`src/rtl/fir_decim_requant.sv`:
```
// Decimates the FIR accumulator stream, rounds/rescales to 16-bit signed with saturation,
// and buffers results in a small FIFO toward the sample sink.
module fir_decim_requant #(
  parameter int DECIM = 4,
  parameter int SHIFT = 14,
  parameter int DEPTH = 8
) (
  input  logic                     clk,
  input  logic                     rst,
  input  logic                     in_valid,
  input  logic [31:0]              in_data,
  output logic                     out_valid,
  input  logic                     out_ready,
  output logic [15:0]              out_data,
  output logic [$clog2(DEPTH):0]   fifo_level,
  output logic                     sat_pulse,
  output logic                     overflow
);

  localparam int CNT_W = (DECIM > 1) ? $clog2(DECIM) : 1;
  localparam int PTR_W = $clog2(DEPTH);
  localparam logic [CNT_W-1:0]     CNT_LAST  = CNT_W'(DECIM - 1);
  localparam logic [CNT_W-1:0]     CNT_ONE   = CNT_W'(1);
  localparam logic [PTR_W-1:0]     PTR_ONE   = PTR_W'(1);
  localparam logic [PTR_W:0]       LVL_ONE   = (PTR_W + 1)'(1);
  localparam logic [PTR_W:0]       LVL_FULL  = (PTR_W + 1)'(DEPTH);
  localparam logic signed [33:0]   ROUND     = 34'sd1 <<< (SHIFT - 1);
  localparam logic signed [33:0]   SAT_MAX   = 34'sd32767;
  localparam logic signed [33:0]   SAT_MIN   = -34'sd32768;

  logic [CNT_W-1:0]        cnt_reg;
  logic                    keep;
  logic                    in_valid_reg;
  logic [31:0]             in_data_reg;
  logic signed [33:0]      ext;
  logic signed [33:0]      rnd;
  logic                    s1_valid_reg;
  logic signed [33:0]      s1_r_reg;
  logic                    sat_hi;
  logic                    sat_lo;
  logic [15:0]             sat_val;
  logic [15:0]             mem [DEPTH];
  logic [PTR_W-1:0]        wr_ptr_reg;
  logic [PTR_W-1:0]        rd_ptr_reg;
  logic [PTR_W:0]          level_reg;
  logic                    full;
  logic                    do_pop;
  logic                    do_push;
  logic                    sat_pulse_reg;
  logic                    overflow_reg;

  assign keep = in_valid && (cnt_reg == '0);

  always_ff @(posedge clk) begin
    if (rst) begin
      cnt_reg <= '0;
    end else if (in_valid) begin
      cnt_reg <= (cnt_reg == CNT_LAST) ? '0 : cnt_reg + CNT_ONE;
    end
  end

  // Input capture stage: only kept samples are flagged valid.
  always_ff @(posedge clk) begin
    if (rst) begin
      in_valid_reg <= 1'b0;
      in_data_reg  <= '0;
    end else begin
      in_valid_reg <= keep;
      if (keep) in_data_reg <= in_data;
    end
  end

  // 34 bits hold the full-scale input plus the rounding offset without wrap.
  assign ext = 34'(signed'(in_data_reg));
  assign rnd = (ext + ROUND) >>> SHIFT;

  always_ff @(posedge clk) begin
    if (rst) begin
      s1_valid_reg <= 1'b0;
      s1_r_reg     <= '0;
    end else begin
      s1_valid_reg <= in_valid_reg;
      if (in_valid_reg) s1_r_reg <= rnd;
    end
  end

  assign sat_hi  = s1_r_reg > SAT_MAX;
  assign sat_lo  = s1_r_reg < SAT_MIN;
  assign sat_val = sat_hi ? 16'h7FFF : (sat_lo ? 16'h8000 : s1_r_reg[15:0]);

  assign full    = (level_reg == LVL_FULL);
  assign do_pop  = out_valid && out_ready;
  assign do_push = s1_valid_reg && (!full || do_pop);

  always_ff @(posedge clk) begin
    if (do_push) mem[wr_ptr_reg] <= sat_val;
  end

  always_ff @(posedge clk) begin
    if (rst) begin
      wr_ptr_reg    <= '0;
      rd_ptr_reg    <= '0;
      level_reg     <= '0;
      sat_pulse_reg <= 1'b0;
      overflow_reg  <= 1'b0;
    end else begin
      if (do_push) wr_ptr_reg <= wr_ptr_reg + PTR_ONE;
      if (do_pop)  rd_ptr_reg <= rd_ptr_reg + PTR_ONE;
      case ({do_push, do_pop})
        2'b10:   level_reg <= level_reg + LVL_ONE;
        2'b01:   level_reg <= level_reg - LVL_ONE;
        default: level_reg <= level_reg;
      endcase
      sat_pulse_reg <= s1_valid_reg && (sat_hi || sat_lo);
      if (s1_valid_reg && full && !do_pop) overflow_reg <= 1'b1;
    end
  end

  // Head is gated so stale memory never shows while the FIFO is empty.
  assign out_valid  = (level_reg != '0);
  assign out_data   = out_valid ? mem[rd_ptr_reg] : 16'h0000;
  assign fifo_level = level_reg;
  assign sat_pulse  = sat_pulse_reg;
  assign overflow   = overflow_reg;

endmodule

```
`config.mk`:
```
export PLATFORM = asap7
export DESIGN_NAME = fir_decim_requant
export DESIGN_NICKNAME = d
export VERILOG_FILES = /design/src/rtl/fir_decim_requant.sv
export SDC_FILE = /design/constraint.sdc
export NUM_CORES = 1
export LEC_CHECK = 0
export ABC_AREA = 1
export BUFFER_PORTS_ARGS = -buffer_cell BUFx2_ASAP7_75t_R
export CORE_MARGIN = 2
export CORE_UTILIZATION = 44
export CORNER = WC
export DETAILED_ROUTE_END_ITERATION = 10
export GPL_TIMING_DRIVEN = 0
export PLACE_DENSITY = 0.67
export SYNTH_ARGS = -nofsm -noshare
export SYNTH_HDL_FRONTEND = slang
export SYNTH_SLANG_ARGS = --single-unit
```
`constraint.sdc`:
```
# times in ps, capacitances in fF
create_clock -name clk -period 521 [get_ports clk]
set_input_delay 26.05 -clock clk [delete_from_list [all_inputs] [get_ports clk]]
set_output_delay 26.05 -clock clk [all_outputs]
set_load 0.5 [all_outputs]
```
==> impl_metrics.yaml <==
power_and_ir_drop:
  ir_worst_vdd_v: 0.003729
  power.leakage_nw: 1920
  p_total_mw: 1.037
  power.density_nw_per_um2: 7263
floorplan:
  rows: 61
  initial_core_util_pct: 44.91
  core-area_um2: 274.8
  die_y_um: 20.75
  floorplan.die_area_um2: 430.5
  ios: 59
  die_x_um: 20.75
clock_tree:
  cts_buffers: 17
  numClockSinks: 185
  cts_tree: "built"
  clk_latency_ps: 132
  clk_pin_slew_ps: 28
  cts_htree_levels: 4
  ctsLongestPathBuffers: 2
  root_buffer: "BUFx4"
finish:
  seqCellArea_um2: 53.95
  antenna_cells: 0
  multi_input_area_um2: 60.90
  syn_to_final_growth_pct: 15.71
  drive_above_1_share_pct: 31.04
  largest_reg_flops: 128
  nets: 1114
  nFillCells: 1416
setup_path:
  worst-path-max-fanout: 8
  path_delay_family: "compound AO/OA/AOI/OAI gates"
  path_common_cell: "AO21x1"
  worst_setup_path_start_kind: "register"
  crit_chain: "INVx3, BUFx6f, AO21x1, AO21x1, AO32x1, NOR2x1, BUFx3"
  required_ps: 495
  r2r_start: "fifo_level[0]"
  critPathBufInv: 3
  critPathKind: "reg2out"
  end_kind: "output pin"
  worstPathArrival_ps: 493
  max_stage_delay_ps: 107
  slowest_stage: "DFFHQNx1"
global_route:
  grtUsageTotal_pct: 7.300
  grt_pass1_wl_um: 4045
  grt_pass1_vias: 7683
  grt-ovfl-total: 0
  grt_max_degree: 17
sta:
  relSlewSlack_pct: 59.85
  clock.fmax_ghz: 1.928
  hold_viol: 0
  period_share_pct: 99.56
  slew_violations: 0
  worst_slew_pin_slew_ps: 128.5
  setup_viol: 0
  final.setup.worst_slack_ps: 2.276
  fin_skew_ps: 13.93
  finalCriticalPeriod_ps: 518.7
  rsz0062_at_grt: "true"
yosys:
  synth-seq-cells: 185
  synth_area_leaders: "DFFHQNx1 (44%), AO21x1 (18%), NOR2x1 (11%), OA21x2 (5.8%), BUFx2 (3.0%)"
  synthTopCellsByCount: "AO21x1 (260), DFFHQNx1 (185), NOR2x1 (162), OA21x2 (70), INVx1 (55)"
  yosysTopAreaCell: "DFFHQNx1"
  yosysUniqueCellTypes: 31
  syn-cell-area_um2: 123.4
  synthFlopType: "DFFHQNx1"
  synth_fp_nets: 986
  synth_top_area_share_pct: 43.70
  yosysMostFrequentCell: "AO21x1"
  ys_seq_area_share_pct: 43.70
  synthCells: 949
  yosysWarnings: 1
  synthArstFlopShare_pct: 0
  syn_area_per_cell_um2: 0.1301
placed_design:
  dp_hpwl_um: 1879
  globalplace.congestion: 0.5589
  port_buffers: 45
  dp_slack_ps: 57.45
route:
  vias_per_cell: 7.079
  firstDrtPassIters: 4
  routedWlPerCell_um: 2.177
  drt_iter0_drc: 121
  ant_nets: 0
  via_count: 8573
  finalWirelength_um: 2636
  drc_errors: 0
hold_path:
  min_from: "in_data[24]"
  hold_path.class: "in2reg"
flow_run:
  maxCapViolCount: 0
status:
  run_status: "completed"
where the power goes:
group | switching (mW) | internal, mW
registers | 0.0235 | 0.379
logic | 0.153 | 0.165
clock network | 0.127 | 0.188
path summary, 6_finish.rpt:
path | end | slack, ps | depth (start not counted)
setup / recovery | out_data[4] | 2 | 7
hold / removal | in_data_reg[24] | 7 | 5
setup reg to reg | fifo_level[2] | 60 | 9
hold reg to reg | s1_r_reg[11] | 95 | 2
tightest hold or removal path: stages:
cell and delay (ps):
BUFx2 23, BUFx2 26, BUFx2 26, OA21x2 34
BUFx2 26
logic make-up (layout without fill, tap and decap cells):
logic type                 count (synthesis)  after routing  share of synthesized area [%]
AOI/OAI and AO/OA                        375            375                          28.41
xor gates and xnor gates                  12             12                          1.559
adders and majority gates                  1              1                         0.1654
buffers and inverters                    125            265                          7.004
DFF                                      185            185                          43.70
and+or+nand+nor                          251            251                          19.16
per-stage QoR:
step,cells,cell area (µm²),hold slack [ps],TNS (ps),utilization (%)
finish,1211,142.8,7.337,0,51.97
global route,1211,142.8,4.617,-68.76,51.97
CTS,1204,141.4,5.922,-0.01793,51.44
detailed placement,1116,130.3,68.75,0,47.40
global placement,1116,130.3,68.63,0,47.40
floorplan,949,123.4,43.19,0,-
cell usage in the layout (no fill, tap or decap), drive strengths merged:
| cell type | instances |
|---|---|
| AO21 | 265 |
| BUF | 202 |
| DFFHQN | 185 |
| NOR2 | 167 |
| OA21 | 70 |
| INV | 61 |
| AND3 | 35 |
| NAND2 | 24 |
| AO32 | 16 |
| XOR2 | 12 |
| AND2 | 10 |
| AOI21 | 10 |
| OA211 | 8 |
| OAI21 | 6 |
| OR3 | 6 |
| NAND3 | 5 |
| OR2 | 2 |
| CKINVDC | 2 |
| AND4 | 1 |
| NOR3 | 1 |
| FA | 1 |
cell type report:
| type | count | share of cell area (%) |
|---|---|---|
| Inverter | 56 | 1.766 |
| Multi-Input combinational cell | 639 | 42.64 |
| Clock inverter | 7 | 0.7758 |
| Timing Repair Buffer | 109 | 5.717 |
| Tap cell | 122 | 2.491 |
| Clock buffer | 24 | 3.951 |
| Buffer | 69 | 4.890 |
| Sequential cell | 185 | 37.77 |
per-layer routing:
layer / up-vias / GRT usage (%) / routed length, µm
M6: 0 / 0 / 0
M5: 0 / 1.389 / 45
M3: 374 / 15.47 / 1345
M2: 4699 / 16.66 / 1065
M1: 3450 / - / -
M7: - / 0 / 0
M4: 50 / 1.750 / 180
timing repair:
action / in CTS / in global routing
setup buffers: 1 / 4
resized for setup: 12 / 40
hold buffers: 56 / 0
pin swaps: 0 / 8
setup endpoints to repair: 16 / 16
gates cloned: 0 / 3
hold endpoints to repair: 35 / 0
Power figures use the tool's default switching activity.
